File: src/rtl/piano_mode_scheduler_pkg.sv
// Shared constants for the piano mode scheduler: FSM states, mode/active/exit codes.
package piano_mode_scheduler_pkg;

  typedef enum logic [2:0] {
    ST_IDLE   = 3'd0,
    ST_SELECT = 3'd1,
    ST_START  = 3'd2,
    ST_RUN    = 3'd3,
    ST_DRAIN  = 3'd4
  } state_e;

  localparam logic [2:0] MODE_NONE  = 3'b000;
  localparam logic [2:0] MODE_FREE  = 3'b001;
  localparam logic [2:0] MODE_AUTO  = 3'b010;
  localparam logic [2:0] MODE_STUDY = 3'b100;

  localparam logic [1:0] ACT_NONE  = 2'b00;
  localparam logic [1:0] ACT_FREE  = 2'b01;
  localparam logic [1:0] ACT_AUTO  = 2'b10;
  localparam logic [1:0] ACT_STUDY = 2'b11;

  localparam logic [1:0] EXIT_NONE   = 2'b00;
  localparam logic [1:0] EXIT_DONE   = 2'b01;
  localparam logic [1:0] EXIT_ABORT  = 2'b10;
  localparam logic [1:0] EXIT_SWITCH = 2'b11;

  localparam logic [6:0] IDLE_LED_DEFAULT = 7'b1111111;

  function automatic logic is_onehot3(input logic [2:0] v);
    return (v == MODE_FREE) || (v == MODE_AUTO) || (v == MODE_STUDY);
  endfunction

  function automatic logic [1:0] mode_to_active(input logic [2:0] m);
    logic [1:0] a;
    case (m)
      MODE_FREE:  a = ACT_FREE;
      MODE_AUTO:  a = ACT_AUTO;
      MODE_STUDY: a = ACT_STUDY;
      default:    a = ACT_NONE;
    endcase
    return a;
  endfunction

endpackage

File: src/rtl/piano_mode_scheduler_button_debounce.sv
// Button conditioner: two-flop synchroniser, stability counter, registered rising-edge pulse.
module piano_mode_scheduler_button_debounce #(
  parameter int unsigned DEBOUNCE_CYCLES = 2000000
) (
  input  logic clk,
  input  logic rst_n,
  input  logic raw_i,
  output logic level_o,
  output logic rise_o
);

  localparam int CW = $clog2(DEBOUNCE_CYCLES + 1);
  localparam logic [CW-1:0] CNT_LAST = CW'(DEBOUNCE_CYCLES - 1);

  logic [1:0]    sync_q;
  logic [CW-1:0] cnt_q, cnt_d;
  logic          level_q, level_d;
  logic          rise_q, rise_d;

  // The counter only advances while the synchronised input disagrees with the accepted level.
  always_comb begin
    cnt_d   = '0;
    level_d = level_q;
    rise_d  = 1'b0;
    if (sync_q[1] != level_q) begin
      if (cnt_q == CNT_LAST) begin
        level_d = sync_q[1];
        rise_d  = sync_q[1];
      end else begin
        cnt_d = cnt_q + CW'(1);
      end
    end
  end

  always_ff @(posedge clk or negedge rst_n) begin
    if (!rst_n) begin
      sync_q  <= 2'b00;
      cnt_q   <= '0;
      level_q <= 1'b0;
      rise_q  <= 1'b0;
    end else begin
      sync_q  <= {sync_q[0], raw_i};
      cnt_q   <= cnt_d;
      level_q <= level_d;
      rise_q  <= rise_d;
    end
  end

  assign level_o = level_q;
  assign rise_o  = rise_q;

endmodule

File: src/rtl/piano_mode_scheduler.sv
// Piano mode controller: sequences one engine at a time through select/start/run/drain
// and owns the shared LED bank and note bus on behalf of the granted engine.
module piano_mode_scheduler
  import piano_mode_scheduler_pkg::*;
#(
  parameter int unsigned DEBOUNCE_CYCLES = 2000000,
  parameter int unsigned DRAIN_CYCLES    = 16,
  parameter logic [6:0]  IDLE_LED        = IDLE_LED_DEFAULT
) (
  input  logic       clk,
  input  logic       rst_n,
  input  logic [2:0] mode_sel,
  input  logic       confirm,
  input  logic       abort,
  input  logic [6:0] free_leds,
  input  logic [6:0] auto_leds,
  input  logic [6:0] study_leds,
  input  logic [2:0] free_note,
  input  logic [2:0] auto_note,
  input  logic [2:0] study_note,
  input  logic       auto_done,
  input  logic       study_done,
  output logic [2:0] mode_en,
  output logic       mode_start,
  output logic [6:0] leds,
  output logic [2:0] note,
  output logic [1:0] active_mode,
  output logic [1:0] last_exit,
  output logic       busy
);

  localparam int DCW = $clog2(DRAIN_CYCLES + 1);
  localparam logic [DCW-1:0] DRAIN_LAST = DCW'(DRAIN_CYCLES - 1);

  logic confirm_p, abort_p;
  logic confirm_level_unused, abort_level_unused;

  piano_mode_scheduler_button_debounce #(.DEBOUNCE_CYCLES(DEBOUNCE_CYCLES)) u_confirm_db (
    .clk     (clk),
    .rst_n   (rst_n),
    .raw_i   (confirm),
    .level_o (confirm_level_unused),
    .rise_o  (confirm_p)
  );

  piano_mode_scheduler_button_debounce #(.DEBOUNCE_CYCLES(DEBOUNCE_CYCLES)) u_abort_db (
    .clk     (clk),
    .rst_n   (rst_n),
    .raw_i   (abort),
    .level_o (abort_level_unused),
    .rise_o  (abort_p)
  );

  state_e         state_q;
  logic [2:0]     grant_q;
  logic [DCW-1:0] drain_cnt_q;
  logic [2:0]     mode_en_q;
  logic           mode_start_q;
  logic [6:0]     leds_q;
  logic [2:0]     note_q;
  logic [1:0]     active_q;
  logic [1:0]     last_exit_q;
  logic           busy_q;

  logic [6:0] eng_leds;
  logic [2:0] eng_note;
  logic       eng_done;
  logic       run_exit;
  logic [1:0] exit_code;

  // Only the granted engine is visible; free play has no done source.
  always_comb begin
    eng_leds = 7'd0;
    eng_note = 3'd0;
    eng_done = 1'b0;
    case (grant_q)
      MODE_FREE: begin
        eng_leds = free_leds;
        eng_note = free_note;
      end
      MODE_AUTO: begin
        eng_leds = auto_leds;
        eng_note = auto_note;
        eng_done = auto_done;
      end
      MODE_STUDY: begin
        eng_leds = study_leds;
        eng_note = study_note;
        eng_done = study_done;
      end
      default: ;
    endcase
  end

  always_comb begin
    run_exit  = 1'b1;
    exit_code = EXIT_NONE;
    if (eng_done)                  exit_code = EXIT_DONE;
    else if (abort_p)              exit_code = EXIT_ABORT;
    else if (mode_sel != grant_q)  exit_code = EXIT_SWITCH;
    else                           run_exit  = 1'b0;
  end

  always_ff @(posedge clk or negedge rst_n) begin
    if (!rst_n) begin
      state_q      <= ST_IDLE;
      grant_q      <= MODE_NONE;
      drain_cnt_q  <= '0;
      mode_en_q    <= MODE_NONE;
      mode_start_q <= 1'b0;
      leds_q       <= IDLE_LED;
      note_q       <= 3'd0;
      active_q     <= ACT_NONE;
      last_exit_q  <= EXIT_NONE;
      busy_q       <= 1'b0;
    end else begin
      mode_start_q <= 1'b0;
      case (state_q)
        ST_IDLE: begin
          // Switches must be parked at zero first so a stale selection cannot auto-start.
          if (mode_sel == MODE_NONE) begin
            state_q <= ST_SELECT;
            leds_q  <= 7'd0;
            note_q  <= 3'd0;
          end
        end
        ST_SELECT: begin
          if (confirm_p && is_onehot3(mode_sel)) begin
            state_q      <= ST_START;
            grant_q      <= mode_sel;
            mode_en_q    <= mode_sel;
            mode_start_q <= 1'b1;
            active_q     <= mode_to_active(mode_sel);
            last_exit_q  <= EXIT_NONE;
            busy_q       <= 1'b1;
          end
        end
        ST_START: begin
          state_q <= ST_RUN;
          leds_q  <= eng_leds;
          note_q  <= eng_note;
        end
        ST_RUN: begin
          if (run_exit) begin
            state_q     <= ST_DRAIN;
            mode_en_q   <= MODE_NONE;
            leds_q      <= 7'd0;
            note_q      <= 3'd0;
            active_q    <= ACT_NONE;
            last_exit_q <= exit_code;
            drain_cnt_q <= '0;
          end else begin
            leds_q <= eng_leds;
            note_q <= eng_note;
          end
        end
        ST_DRAIN: begin
          if (drain_cnt_q == DRAIN_LAST) begin
            state_q <= ST_IDLE;
            grant_q <= MODE_NONE;
            busy_q  <= 1'b0;
            leds_q  <= IDLE_LED;
          end else begin
            drain_cnt_q <= drain_cnt_q + DCW'(1);
          end
        end
        default: begin
          state_q   <= ST_IDLE;
          grant_q   <= MODE_NONE;
          mode_en_q <= MODE_NONE;
          leds_q    <= IDLE_LED;
          note_q    <= 3'd0;
          active_q  <= ACT_NONE;
          busy_q    <= 1'b0;
        end
      endcase
    end
  end

  assign mode_en     = mode_en_q;
  assign mode_start  = mode_start_q;
  assign leds        = leds_q;
  assign note        = note_q;
  assign active_mode = active_q;
  assign last_exit   = last_exit_q;
  assign busy        = busy_q;

endmodule

File: config.mk
export PLATFORM = ihp-sg13g2
export DESIGN_NAME = piano_mode_scheduler
export DESIGN_NICKNAME = d
export VERILOG_FILES = /design/src/rtl/piano_mode_scheduler_pkg.sv /design/src/rtl/piano_mode_scheduler_button_debounce.sv /design/src/rtl/piano_mode_scheduler.sv
export SDC_FILE = /design/constraint.sdc
export NUM_CORES = 1
export LEC_CHECK = 0
export BUFFER_PORTS_ARGS = -buffer_cell sg13g2_buf_2
export CORE_MARGIN = 20
export CORE_UTILIZATION = 45
export CTS_CLUSTER_DIAMETER = 50
export DETAILED_ROUTE_END_ITERATION = 7
export PLACE_DENSITY = 0.7
export SLEW_MARGIN = 40
export SYNTH_ARGS = -nofsm -noshare
export SYNTH_HDL_FRONTEND = slang
export SYNTH_SLANG_ARGS = --single-unit
File: constraint.sdc
create_clock -name clk -period 1.35 [get_ports clk]
set_input_delay 0 -clock clk [delete_from_list [all_inputs] [get_ports clk]]
set_output_delay 0 -clock clk [all_outputs]
set_load 0.05 [all_outputs]
After elaboration in Yosys (flattened, before gate mapping)

Cells that the tools add are included.

Bits in registers: 80
Input port bits: 39
Output and inout bits: 19
Logic and storage cells: 113

$add $sub $neg: 3
Equal/unequal tests: 21
Multiplexer cells: 48
Bitwise logic cells: 4
Reduce and logical (&&, ||, !) cells: 19

Operators with widths:

| kind                  | count |
|---|---|
| $mux 21               | 4 |
| $add 21x1->21 const B | 2 |
| $eq 21x21->1 const B  | 2 |
| $pmux 7 s5            | 1 |
| $pmux 3 s3            | 3 |
| $mux 3                | 8 |
| $mux 7                | 3 |
| $pmux 7 s3            | 1 |
| $pmux 3 s5            | 1 |
| $reduce_and 3->1      | 5 |
| $mux 2                | 7 |
| $eq 3x2->1 const B    | 4 |
| $pmux 2 s3            | 2 |
| $pmux 3 s4            | 1 |
| $mux 1                | 11 |
| $mux 5                | 2 |
| $ne 2x2->1 const B    | 5 |
| $pmux 5 s2            | 1 |
| $eq 3x1->1 const B    | 3 |
| $eq 3x3->1 const B    | 3 |
| $logic_not 3->1       | 2 |
| $reduce_and 2->1      | 3 |
| $reduce_or 3->1       | 2 |
| $add 5x1->5 const B   | 1 |
| other kinds (12)      | 18 |

Longest topological paths before layout

Gate-level depths: netlist of run 1.

Word-level depth: 6
Mapped depth: 8
Depth with buffers taken out: 5

Hierarchy

Synthesis of run 1 repeated with hierarchy kept, for this count alone.

Cell total of the unflattened synthesis: 448
Area total of the unflattened synthesis: 7,634.6 µm²

By module, submodules not included:

| module                               | times used | cells an instance | area an instance (µm²) | seq. area each (µm²) |
|---|---|---|---|---|
| piano_mode_scheduler_button_debounce | 2          | 117               | 2,191.8                | 1,224.7 |
| piano_mode_scheduler                 | 1          | 214               | 3,251.0                | 1,469.7 |

Worst setup path after synthesis of run 1

OpenSTA, ideal clock, no wires.

Kind: reg-to-reg
Start: register u_confirm_db.cnt_q[0]
End: register u_confirm_db.cnt_q[16]
Library setup time: 0.120 ns
Arrival: 1.128 ns
Required time: 1.230 ns
Slack: 0.101 ns
Cell stages (with the launch flop): 7
Buffers on the path: 1
Period minus slack after synthesis: 1.249 ns
Cells stage by stage: dfrbpq_1 -> buf_8 -> nand4_1 -> nor4_2 -> nand4_1 -> xor2_1 -> nor2_2

Word-level cells in the longest chain between the ends: 3
Elaborated cells between the ends (all ways): 4
Classes of those cells: add/sub: 1; eq/ne: 1; mux: 2

RTL lines:

| item                                                 | line                                                                                   | source |
|---|---|---|
| from (decl)                                          | piano_mode_scheduler_button_debounce.sv:16                                             | `logic [CW-1:0] cnt_q, cnt_d;` |
| from (signal assigned)                               | piano_mode_scheduler_button_debounce.sv:43                                             | `cnt_q <= cnt_d;` |
| $add 21x1->21 / $eq 21x21->1 (equally long branches) | piano_mode_scheduler_button_debounce.sv:30, piano_mode_scheduler_button_debounce.sv:26 |  |
| $mux 21 *                                            | piano_mode_scheduler_button_debounce.sv:26                                             | `if (cnt_q == CNT_LAST) begin` |
| $mux 21 *                                            | piano_mode_scheduler_button_debounce.sv:25                                             | `if (sync_q[1] != level_q) begin` |
| named net u_confirm_db.cnt_d[16]                     | piano_mode_scheduler_button_debounce.sv:16                                             |  |

Mark *: on every way through the listed nets, which the timed path passes. The rest lies on a longest branch.
A chain may end at the register's enable or synchronous reset.

Worst setup path in the final report of run 1

Start: register grant_q[2]
End: register mode_en_q[1], in the netlist mode_en[1]

Word-level cells in the longest chain between the ends: 6
Elaborated cells between the ends (all ways): 9
Classes of those cells: eq/ne: 4; mux: 4; reduce/logical: 1

RTL lines:

| item                                | line                        | source |
|---|---|---|
| from (decl)                         | piano_mode_scheduler.sv:55  | `logic [2:0] grant_q;` |
| from (signal assigned)              | piano_mode_scheduler.sv:130 | `grant_q <= mode_sel;` |
| $ne 3x3->1                          | piano_mode_scheduler.sv:100 | `else if (mode_sel != grant_q) exit_code = EXIT_SWITCH;` |
| $mux 1                              | piano_mode_scheduler.sv:100 |  |
| $mux 1                              | piano_mode_scheduler.sv:99  | `else if (abort_p) exit_code = EXIT_ABORT;` |
| $mux 1 *                            | piano_mode_scheduler.sv:98  | `if (eng_done) exit_code = EXIT_DONE;` |
| $ne 2x2->1 (no source line) *       | -                           |  |
| $reduce_and 3->1 (no source line) * | -                           |  |
| to (signal assigned)                | piano_mode_scheduler.sv:131 | `mode_en_q <= mode_sel;` |
| to (decl)                           | piano_mode_scheduler.sv:57  | `logic [2:0] mode_en_q;` |

Every way passes the cells marked *; elsewhere a longest branch is shown, timed or not.

==> impl_metrics.tcl, run 1 <==
set metrics [dict create \
    dpl.hpwl_um 9970 \
    cts.sinks 80 \
    endpoint_kind "flip-flop" \
    power.internal_uw 4340 \
    port_buffers 57 \
    antenna_found_initial 0 \
    crit_required_ns 1.55 \
    power_density_nw_per_um2 597 \
    fp-row-count 33 \
    synth_cells 449 \
    route.detailed.drc 0 \
    die_x_um 168 \
    p_seq_share_pct 64.0 \
    drv_fanout 1 \
    setup_violations 0 \
    coreArea_sq_um 16000 \
    wl_metal2_um 6690 \
    pwr-share-comb_pct 7.7 \
    grt_pass1_wl_um 20700 \
    route.metal3.wl_um 5860 \
    synth_top_flop_cell "dfrbpq_1" \
    ys_warn_count 1 \
    fp.dieArea_sq_um 28300 \
    min_to "leds[5]" \
    setup_slack_ns 0.0991 \
    reg2reg_depth 5 \
    hp-start "auto_leds[5]" \
    drv_cap 0 \
    totalWireLength_um 12900 \
    dr_total_vias 3390 \
    clk_pin_slew_ns 0.03 \
    grt_overflow 0 \
    synth_nets 488 \
    cts_buffers 17 \
    synth_seq_cells 80 \
    swShare_pct 16.6 \
    cp-start-kind "flip-flop" \
    finalSetupTns_ns 0 \
    path_class "reg2reg" \
    ff2ff_setup_slack_ns 0.1 \
    drive_gt1_share_pct 14.5 \
    first_pass_iters 4 \
    grt_start_max_net_pins 17 \
    hold_class "in2reg" \
    power.switching_uw 866 \
    cts_buffer_depth 2 \
    cts_tree "done" \
    areaGrowthSynthToFinish_pct 17.7 \
    r2r-start "grant_q[2]" \
    num_io_pins 58 \
    fmaxAchievable_mhz 799 \
    yosysUniqueCellTypes 30 \
    dieHeight_um 168 \
    synth.avg_cell_area_sq_um 16.5 \
    initialDrtViolationCount 244 \
    ant_nets 0 \
    worstMarginPinSlew_ns 0.345 \
    worstSkewPairLatency_ns 0.33 \
    hold_path_depth 5 \
    crit_fanout 8 \
    syn_area_sq_um 7410 \
    cp.arrival_ns 1.45 \
    startpoint "grant_q[2]" \
    ir_worst_vdd_uv 16600 \
    start_util_pct 46.4 \
    rsz0062_at_grt "no" \
    ys_seq_area_share_pct 52.9 \
    n_antenna_cell 0 \
    post_drt_wl_per_cell_um 23.2 \
    period_needed_ns 1.25 \
    vias_per_cell 6.09 \
    place_ws_ns 0.0759 \
    fin_crit_sh_pct 92.7 \
    reg2reg_to "mode_en[1]" \
    status "complete, but fails checks" \
    slew_headroom_pct 86.3 \
    finClkSkew_ns 0.00529 \
    track_usage_pct 6.27 \
    leakage_uw 0.500 \
    hold_viol_final 0 \
    pwr-share-clk_pct 28.3 \
    wl_metal4_um 363 \
    gp_congestion 0.564 \
    final_max_slew_viol_count 0 \
    cts_root_buf "buf_4" \
    violations "max-fanout violations" \
    first_global_vias 3461 \
    routed.top_layer "Metal4" \
    tap_cells 0 \
    fin_nets 598 \
    h-tree-depth 4 \
]
[cell usage after synthesis (2+ instances only)]
library cell | n | area [sq um]
nor3_1 | 6 | 54.4
nor2_2 | 2 | 21.8
and2_1 | 5 | 45.4
a22oi_1 | 13 | 141
dfrbpq_1 | 80 | 3920
nand2_1 | 44 | 319
buf_1 | 23 | 167
or2_1 | 9 | 81.6
nor2b_1 | 8 | 72.6
and3_1 | 3 | 38.1
buf_2 | 4 | 36.3
nand4_1 | 15 | 163
nand2b_1 | 9 | 81.6
nor2_1 | 58 | 421
a21o_1 | 3 | 38.1
a21oi_1 | 14 | 127
xnor2_1 | 18 | 261
and4_1 | 6 | 87.1
nand3b_1 | 8 | 102
nor4_1 | 5 | 54.4
nand3_1 | 30 | 272
xor2_1 | 31 | 450
o21ai_1 | 23 | 209
inv_1 | 26 | 142
[worst max path at each step]
stage | endpoint | slack (ns) | depth (start not counted)
2_1_floorplan | u_confirm_db.cnt_q[16] | 0.10 | 6
3_3_place_gp | leds[5] | 0.11 | 5
3_5_place_dp | leds[5] | 0.08 | 6
4_1_cts | leds[0] | 0.05 | 5
5_1_grt | mode_en[2] | 0.003 | 5
6_report | mode_en[1] | 0.1 | 5
[metrics by stage]
stage / power (uW) / util, % / area, sq um / hold slack [ns] / std cells
after CTS: 5240 / 54.5 / 8710 / 0.00879 / 556
after detailed placement: 3730 / 50.1 / 8010 / 0.0932 / 520
final: 5210 / 54.6 / 8730 / 0.00983 / 557
after global routing: 5370 / 54.6 / 8730 / 0.00161 / 557
after floorplan: 3580 / - / 7410 / 0.0322 / 449
after global placement: 3720 / 50.1 / 8010 / 0.0925 / 520
[layout make-up]
type | instances | area (sq um)
fillers | 884 | 7260
flip-flops and latches | 80 | 3920
inverters | 26 | 142
repair buffers | 119 | 1140
multi-input cells | 315 | 3130
clock buffers | 17 | 392
[routing by layer]
layer   vias to the layer above  track usage (%)
Metal1                     1780                -
Metal2                     1544             15.7
Metal3                       66             9.84
Metal4                        0            0.242
Metal5                        -                0
[worst max-delay path, stage by stage (launching register included)]
cell	delay [ns]
dfrbpq_1	0.26
xnor2_1	0.16
nand4_1	0.18
nor2_1	0.17
a221oi_1	0.22
o21ai_1	0.13
[repair_timing]
item,in CTS,in global routing
setup endpoints to repair,0,13
endpoints found under the hold margin,15,0
resized for setup,0,2
hold buffers,19,0
setup buffers,0,1
[power groups by stage]
stage / Clock (uW) / Combinational, uW / Sequential, uW
finish: 1470 / 402 / 3330
global route: 1600 / 434 / 3330
CTS: 1500 / 404 / 3330
detailed placement: 0 / 368 / 3360
global placement: 0 / 362 / 3360
floorplan: 0 / 223 / 3350
[kinds of logic (layout without fill, tap and decap cells)]
group / count (synthesis) / in the layout / share of synthesized area [%]
simple gates: 211 / 211 / 25.2
buf+inv: 54 / 162 / 4.97
xor+xnor: 49 / 49 / 9.60
compound gates: 54 / 54 / 7.14
flops: 80 / 80 / 52.9
mux: 1 / 1 / 0.245
[sequential cells by signal (all words and copies together) (netlist names), 2 cells and up]
name and flops:
u_confirm_db.cnt_q 21, u_abort_db.sync_q 2, u_confirm_db.sync_q 2, mode_en 3
leds 7, note 3, state_q 3, u_abort_db.cnt_q 21
grant_q 3, active_mode 2, last_exit 2, drain_cnt_q 5
[cells in the final DEF (no fill, tap or decap), types with 2 or more instances in the layout]
cell type and n:
nor4_1 5, a22oi_1 13, a21oi_1 13, and2_1 5
buf_1 41, xor2_1 31, dlygate4sd3_1 19, nand4_1 15
dfrbpq_1 80, nor2_2 2, nand2_1 44, a21o_1 3
and4_1 6, or2_1 9, nor2_1 58, and3_1 3
o21ai_1 23, nand3_1 30, inv_1 26, nor2b_1 8
buf_8 16, buf_2 59, nand2b_1 9, xnor2_1 18
nor3_1 6, nand3b_1 8
Power figures use the tool's default switching activity.
==> run 2, diff against run 1 <==
- CORE_MARGIN: 20 -> unset
- SYNTH_HIERARCHICAL: unset -> 1
==> impl_metrics.tcl, run 2 <==
set metrics [dict create \
    status "complete, but fails checks" \
    violations "max-fanout violations" \
    gp_congestion 0.450 \
    leakage_uw 0.523 \
    cp.arrival_ns 1.47 \
    grt_overflow 0 \
    grt_pass1_wl_um 22800 \
    areaGrowthSynthToFinish_pct 19.3 \
    cts_buffer_depth 2 \
    crit_fanout 8 \
    setup_slack_ns 0.0854 \
    synth.avg_cell_area_sq_um 17.0 \
    clk_pin_slew_ns 0.03 \
    synth_nets 487 \
    cp-start-kind "flip-flop" \
    fp-row-count 34 \
    drive_gt1_share_pct 15.8 \
    period_needed_ns 1.26 \
    grt_start_max_net_pins 17 \
    ys_seq_area_share_pct 51.3 \
    die_x_um 165 \
    num_io_pins 58 \
    postCtsSetupBuffers 0 \
    place_ws_ns 0.0957 \
    crit_required_ns 1.55 \
    synth_most_common_cell "dfrbpq_1" \
    setup_violations 0 \
    fp.dieArea_sq_um 27300 \
    power_density_nw_per_um2 594 \
    synth_cells 448 \
    synth_top_flop_cell "dfrbpq_1" \
    worstSkewPairLatency_ns 0.33 \
    slew_headroom_pct 85.5 \
    path_class "reg2reg" \
    route.detailed.drc 0 \
    num-fill-cells 909 \
    synth_top_area_share_pct 51.3 \
    dr_total_vias 3599 \
    first_global_vias 3718 \
    finalSetupTns_ns 0 \
    vias_per_cell 6.26 \
    post_drt_wl_per_cell_um 24.2 \
    fmaxAchievable_mhz 791 \
    start_util_pct 45.8 \
    endpoint_kind "flip-flop" \
    initialDrtViolationCount 226 \
    fin_nets 616 \
    rsz0062_at_grt "no" \
    yosysTopAreaCell "dfrbpq_1" \
    hold_path_depth 5 \
    n_antenna_cell 0 \
    post_cts_resize_count 0 \
    cts.sinks 80 \
    ys_warn_count 5 \
    final_max_slew_viol_count 0 \
    ant_nets 0 \
    hold_viol_final 0 \
    drv_cap 0 \
    cts_root_buf "buf_4" \
    ys_top_cells_by_count "dfrbpq_1, nor2_1, nand2_1, nand3_1, inv_1" \
    layout_commonest_cell "dfrbpq_1" \
    totalWireLength_um 13900 \
    final_cell_mix "dfrbpq_1, buf_2, nor2_1, buf_1, nand2_1" \
    ir_worst_vdd_uv 8730 \
    worstMarginPinSlew_ns 0.363 \
    fin_crit_sh_pct 93.7 \
    synth_seq_cells 80 \
    port_buffers 57 \
    first_pass_iters 4 \
    hold_class "in2reg" \
    antenna_found_initial 0 \
    syn_area_sq_um 7630 \
    reg2reg_depth 5 \
    drv_fanout 1 \
    coreArea_sq_um 16700 \
    h-tree-depth 4 \
    cts_buffers 17 \
    dpl.hpwl_um 10500 \
    cts_tree "done" \
    tap_cells 0 \
    finClkSkew_ns 0.00499 \
    synthTopCellsByArea "dfrbpq_1, nor2_1, nand3_1" \
    dieHeight_um 165 \
    yosysUniqueCellTypes 34 \
    track_usage_pct 7.26 \
]
run 2: cell types whose count changed after synthesis, sizes merged, moves of 7 or more:
cell,change
a21o,+12
a221oi,+12
buf,-11
nand2,-7
nor2,-17
nor2b,+7
nor4,+8
or3,+13
xor2,-14
run 2: metal layers:
layer,vias to the layer above,routed length [um],global-route usage (%)
Metal1,1903,-,-
Metal2,1632,8010,19.7
Metal3,64,5560,10.4
Metal4,0,313,0
Metal5,-,0,0
run 2: worst max-delay path, cell delays in order, from the launching register on:
cell	delay [ns]
dfrbpq_1	0.24
nor2b_1	0.11
a221oi_1	0.33
nand2_1	0.16
a21o_1	0.20
o21ai_1	0.10
run 2: area by class of cell:
| cell class | count | area [sq um] | area share, % |
|---|---|---|---|
| inverters | 20 | 109 | 1.20 |
| repair buffers | 127 | 1260 | 13.8 |
| multi-input cells | 331 | 3430 | 37.6 |
| flip-flops and latches | 80 | 3920 | 43.0 |
| clock buffers | 17 | 392 | 4.30 |
run 2: final timing paths:
kind | to | slack [ns] | start
worst max register to register | note[1] | 0.09 | grant_q[1]
max in group asynchronous | u_confirm_db/cnt_q[7] | 0.65 | rst_n
worst min-delay path | leds[0] | 0.02 | study_leds[0]
worst min register to register | u_confirm_db/sync_q[1] | 0.19 | u_confirm_db/sync_q[0]
worst max-delay path | note[1] | 0.09 | grant_q[1]
min in group asynchronous | u_confirm_db/cnt_q[16] | 0.36 | rst_n
run 2: metrics by stage:
step | power [uW] | utilization, % | area, sq um | cells | hold WS (ns)
global route | 5590 | 54.7 | 9110 | 575 | 0.0171
finish | 5410 | 54.7 | 9110 | 575 | 0.0225
global placement | 3910 | 49.9 | 8310 | 533 | 0.0920
floorplan | 3730 | - | 7640 | 448 | 0.0322
CTS | 5460 | 54.7 | 9110 | 575 | 0.00102
detailed placement | 3920 | 49.9 | 8310 | 533 | 0.0914
run 2: repair_timing:
action / 4_1_cts / 5_1_grt
endpoints found under the setup margin: 0 / 3
hold buffers: 25 / 0
hold endpoints to repair: 21 / 0
run 2: report_power, final:
part           internal, uW  switching [uW]
registers              3360            54.7
logic                   201             317
clock network           892             587
run 2: logic make-up (layout without fill, tap and decap cells):
group	count (synthesis)	in the layout	share of synthesized area, %
xor+xnor	35	35	6.65
flops	80	80	51.3
simple gates	217	217	26.3
compound gates	75	75	11.0
buf+inv	37	164	3.75
mux	4	4	0.951
==> run 3, diff against run 2 <==
- ABC_AREA: unset -> 1
- MAX_ROUTING_LAYER: unset -> Metal4
- RECOVER_POWER: unset -> 100
==> impl_metrics.tcl, run 3 <==
set metrics [dict create \
    status "complete, but fails checks" \
    violations "max-fanout violations, negative setup slack" \
    fin_crit_sh_pct 120 \
    drive_gt1_share_pct 18.6 \
    num-fill-cells 801 \
    cts_buffers 17 \
    die_x_um 162 \
    cts_tree "done" \
    synth_nets 527 \
    fp-row-count 33 \
    synth_seq_cells 80 \
    coreArea_sq_um 15700 \
    final_cell_mix "nand2_1, buf_1, dfrbpq_1, inv_1, nor2_1" \
    worstSkewPairLatency_ns 0.33 \
    cts_buffer_depth 2 \
    wl_metal2_um 7850 \
    final_max_slew_viol_count 0 \
    ys_warn_count 5 \
    ff2ff_setup_slack_ns -0.27 \
    synth_mux_area_share_pct 0 \
    period_needed_ns 1.62 \
    yosys.area_share.xor_xnor_pct 1.40 \
    route.metal3.wl_um 6020 \
    crit_required_ns 1.57 \
    synth_most_common_cell "nand2_1" \
    ys_top_cells_by_count "nand2_1, dfrbpq_1, inv_1, nor2_1, nor3_1" \
    fmaxAchievable_mhz 616 \
    path_class "reg2reg" \
    num_io_pins 58 \
    rsz0062_at_grt "yes" \
    endpoint_kind "flip-flop" \
    layout.cells.non_filler 692 \
    port_buffers 57 \
    cp-start-kind "flip-flop" \
    leakage_uw 0.451 \
    grt_pass1_wl_um 23300 \
    place_ws_ns -0.176 \
    synth_top_flop_cell "dfrbpq_1" \
    cts_root_buf "buf_4" \
    hold_viol_final 0 \
    slew_headroom_pct 89.8 \
    fp.dieArea_sq_um 26200 \
    totalWireLength_um 14400 \
    gp_congestion 0.594 \
    tap_cells 0 \
    ir_worst_vdd_uv 23800 \
    grt_start_max_net_pins 17 \
    power_density_nw_per_um2 758 \
    dieHeight_um 162 \
    synth_cells 488 \
    clk_pin_slew_ns 0.03 \
    first_global_vias 3807 \
    track_usage_pct 10.6 \
    vias_per_cell 5.51 \
    dr_total_vias 3815 \
    drv_cap 0 \
    yosysTopAreaCell "dfrbpq_1" \
    route.detailed.drc 0 \
    finClkSkew_ns 0.00279 \
    fin_nets 719 \
    wl_metal4_um 565 \
    first_pass_iters 4 \
    synth_top_area_share_pct 54.1 \
    setup_slack_ns -0.273 \
    dpl.hpwl_um 9830 \
    ys_seq_area_share_pct 54.1 \
    start_util_pct 46.0 \
    synth_compound_gate_area_share_pct 2.70 \
    syn_area_sq_um 7250 \
    grt_overflow 0 \
    ant_nets 0 \
    synthTopCellsByArea "dfrbpq_1, nand2_1, nor2_1" \
    cp.arrival_ns 1.84 \
    yosysUniqueCellTypes 28 \
    hold_class "in2reg" \
    initialDrtViolationCount 149 \
    post_drt_wl_per_cell_um 20.9 \
    dpl.cell_count 601 \
    synthSimpleGateAreaFrac_pct 35.9 \
    drv_fanout 1 \
    antenna_found_initial 0 \
    setup_violations 15 \
    postLayoutCoreUtil_pct 60.9 \
    crit_fanout 4 \
    layout_commonest_cell "nand2_1" \
    synth.avg_cell_area_sq_um 14.9 \
    finalSetupTns_ns -2.51 \
    synth_comb_area_leader "simple AND/OR/NAND/NOR gates" \
    n_antenna_cell 0 \
    cts.sinks 80 \
    worstMarginPinSlew_ns 0.255 \
    areaGrowthSynthToFinish_pct 32.2 \
    h-tree-depth 4 \
]
-- run 3: changes by cell type after synthesis, sizes merged, moves of 10 or more --
cell / change
a21o: -15
a221oi: -13
nor4: -10
xnor2: -15
inv: +47
buf: -12
or3: -14
xor2: -13
nand2: +102
nor2: +23
a22oi: -11
or2: -12
nor3: +37
-- run 3: logic make-up after synthesis --
group                     count (synthesis)
and+or+nand+nor                         308
DFF                                      80
buffers and inverters                    72
AOI/OAI and AO/OA                        21
xor gates and xnor gates                  7
-- run 3: power breakdown --
| part | switching [uW] | internal, uW |
|---|---|---|
| sequential | 148 | 3680 |
| clock | 630 | 1010 |
| combinational | 1180 | 619 |
| total | 1950 | 5310 |
-- run 3: metal layers --
layer | vias to the layer above | part of all wire [%] | track usage, %
Metal5 | - | 0 | -
Metal4 | 0 | 3.9 | 0.208
Metal3 | 97 | 42 | 11.0
Metal2 | 1716 | 54 | 20.5
Metal1 | 2002 | - | -
-- run 3: metrics by stage --
stage | hold slack [ns] | area [sq um] | total power [uW]
6_report | 0.0470 | 9590 | 7260
5_1_grt | 0.0522 | 9590 | 7630
4_1_cts | 0.0172 | 9420 | 7240
3_5_place_dp | 0.0939 | 8160 | 5510
3_3_place_gp | 0.0916 | 8160 | 5460
2_1_floorplan | 0.0322 | 7250 | 5010
-- run 3: what timing repair did --
| item | CTS | global route |
|---|---|---|
| hold buffers | 34 | 0 |
| setup buffers | 24 | 16 |
| endpoints found under the setup margin | 12 | 25 |
| resized for setup | 14 | 30 |
| endpoints found under the hold margin | 24 | 0 |
| pin swaps | 4 | 7 |
-- run 3: layout make-up --
| type | instances | area, sq um | share of cell area (%) |
|---|---|---|---|
| Timing Repair Buffer | 178 | 1810 | 18.9 |
| Clock buffer | 31 | 494 | 5.15 |
| Inverter | 67 | 390 | 4.07 |
| Sequential cell | 80 | 3930 | 41.0 |
| Multi-Input combinational cell | 336 | 2960 | 30.9 |
-- run 3: worst max-delay path, cell delays in order (launching register included) --
cell and delay, ns:
dfrbpq_2 0.20, nand2_2 0.06, nor3_2 0.09, nand4_1 0.15
nor3_2 0.11, nand4_1 0.15, nor3_2 0.12, nand3_1 0.15
buf_1 0.11, nor3_2 0.14, nand2_2 0.09, nand2b_2 0.03
nor2b_2 0.09
-- run 3: path summary, 6_finish.rpt --
kind                                      startpoint                     to  cells after the start
worst min register to register  u_abort_db/sync_q[0]   u_abort_db/sync_q[1]                      0
worst min-delay path                      study_done           last_exit[0]                      5
min in group asynchronous                      rst_n   u_abort_db/cnt_q[19]                      2
max in group asynchronous                      rst_n  u_confirm_db/cnt_q[0]                      4
worst max register to register   u_abort_db/cnt_q[1]   u_abort_db/cnt_q[20]                     12
worst max-delay path             u_abort_db/cnt_q[1]   u_abort_db/cnt_q[20]                     12
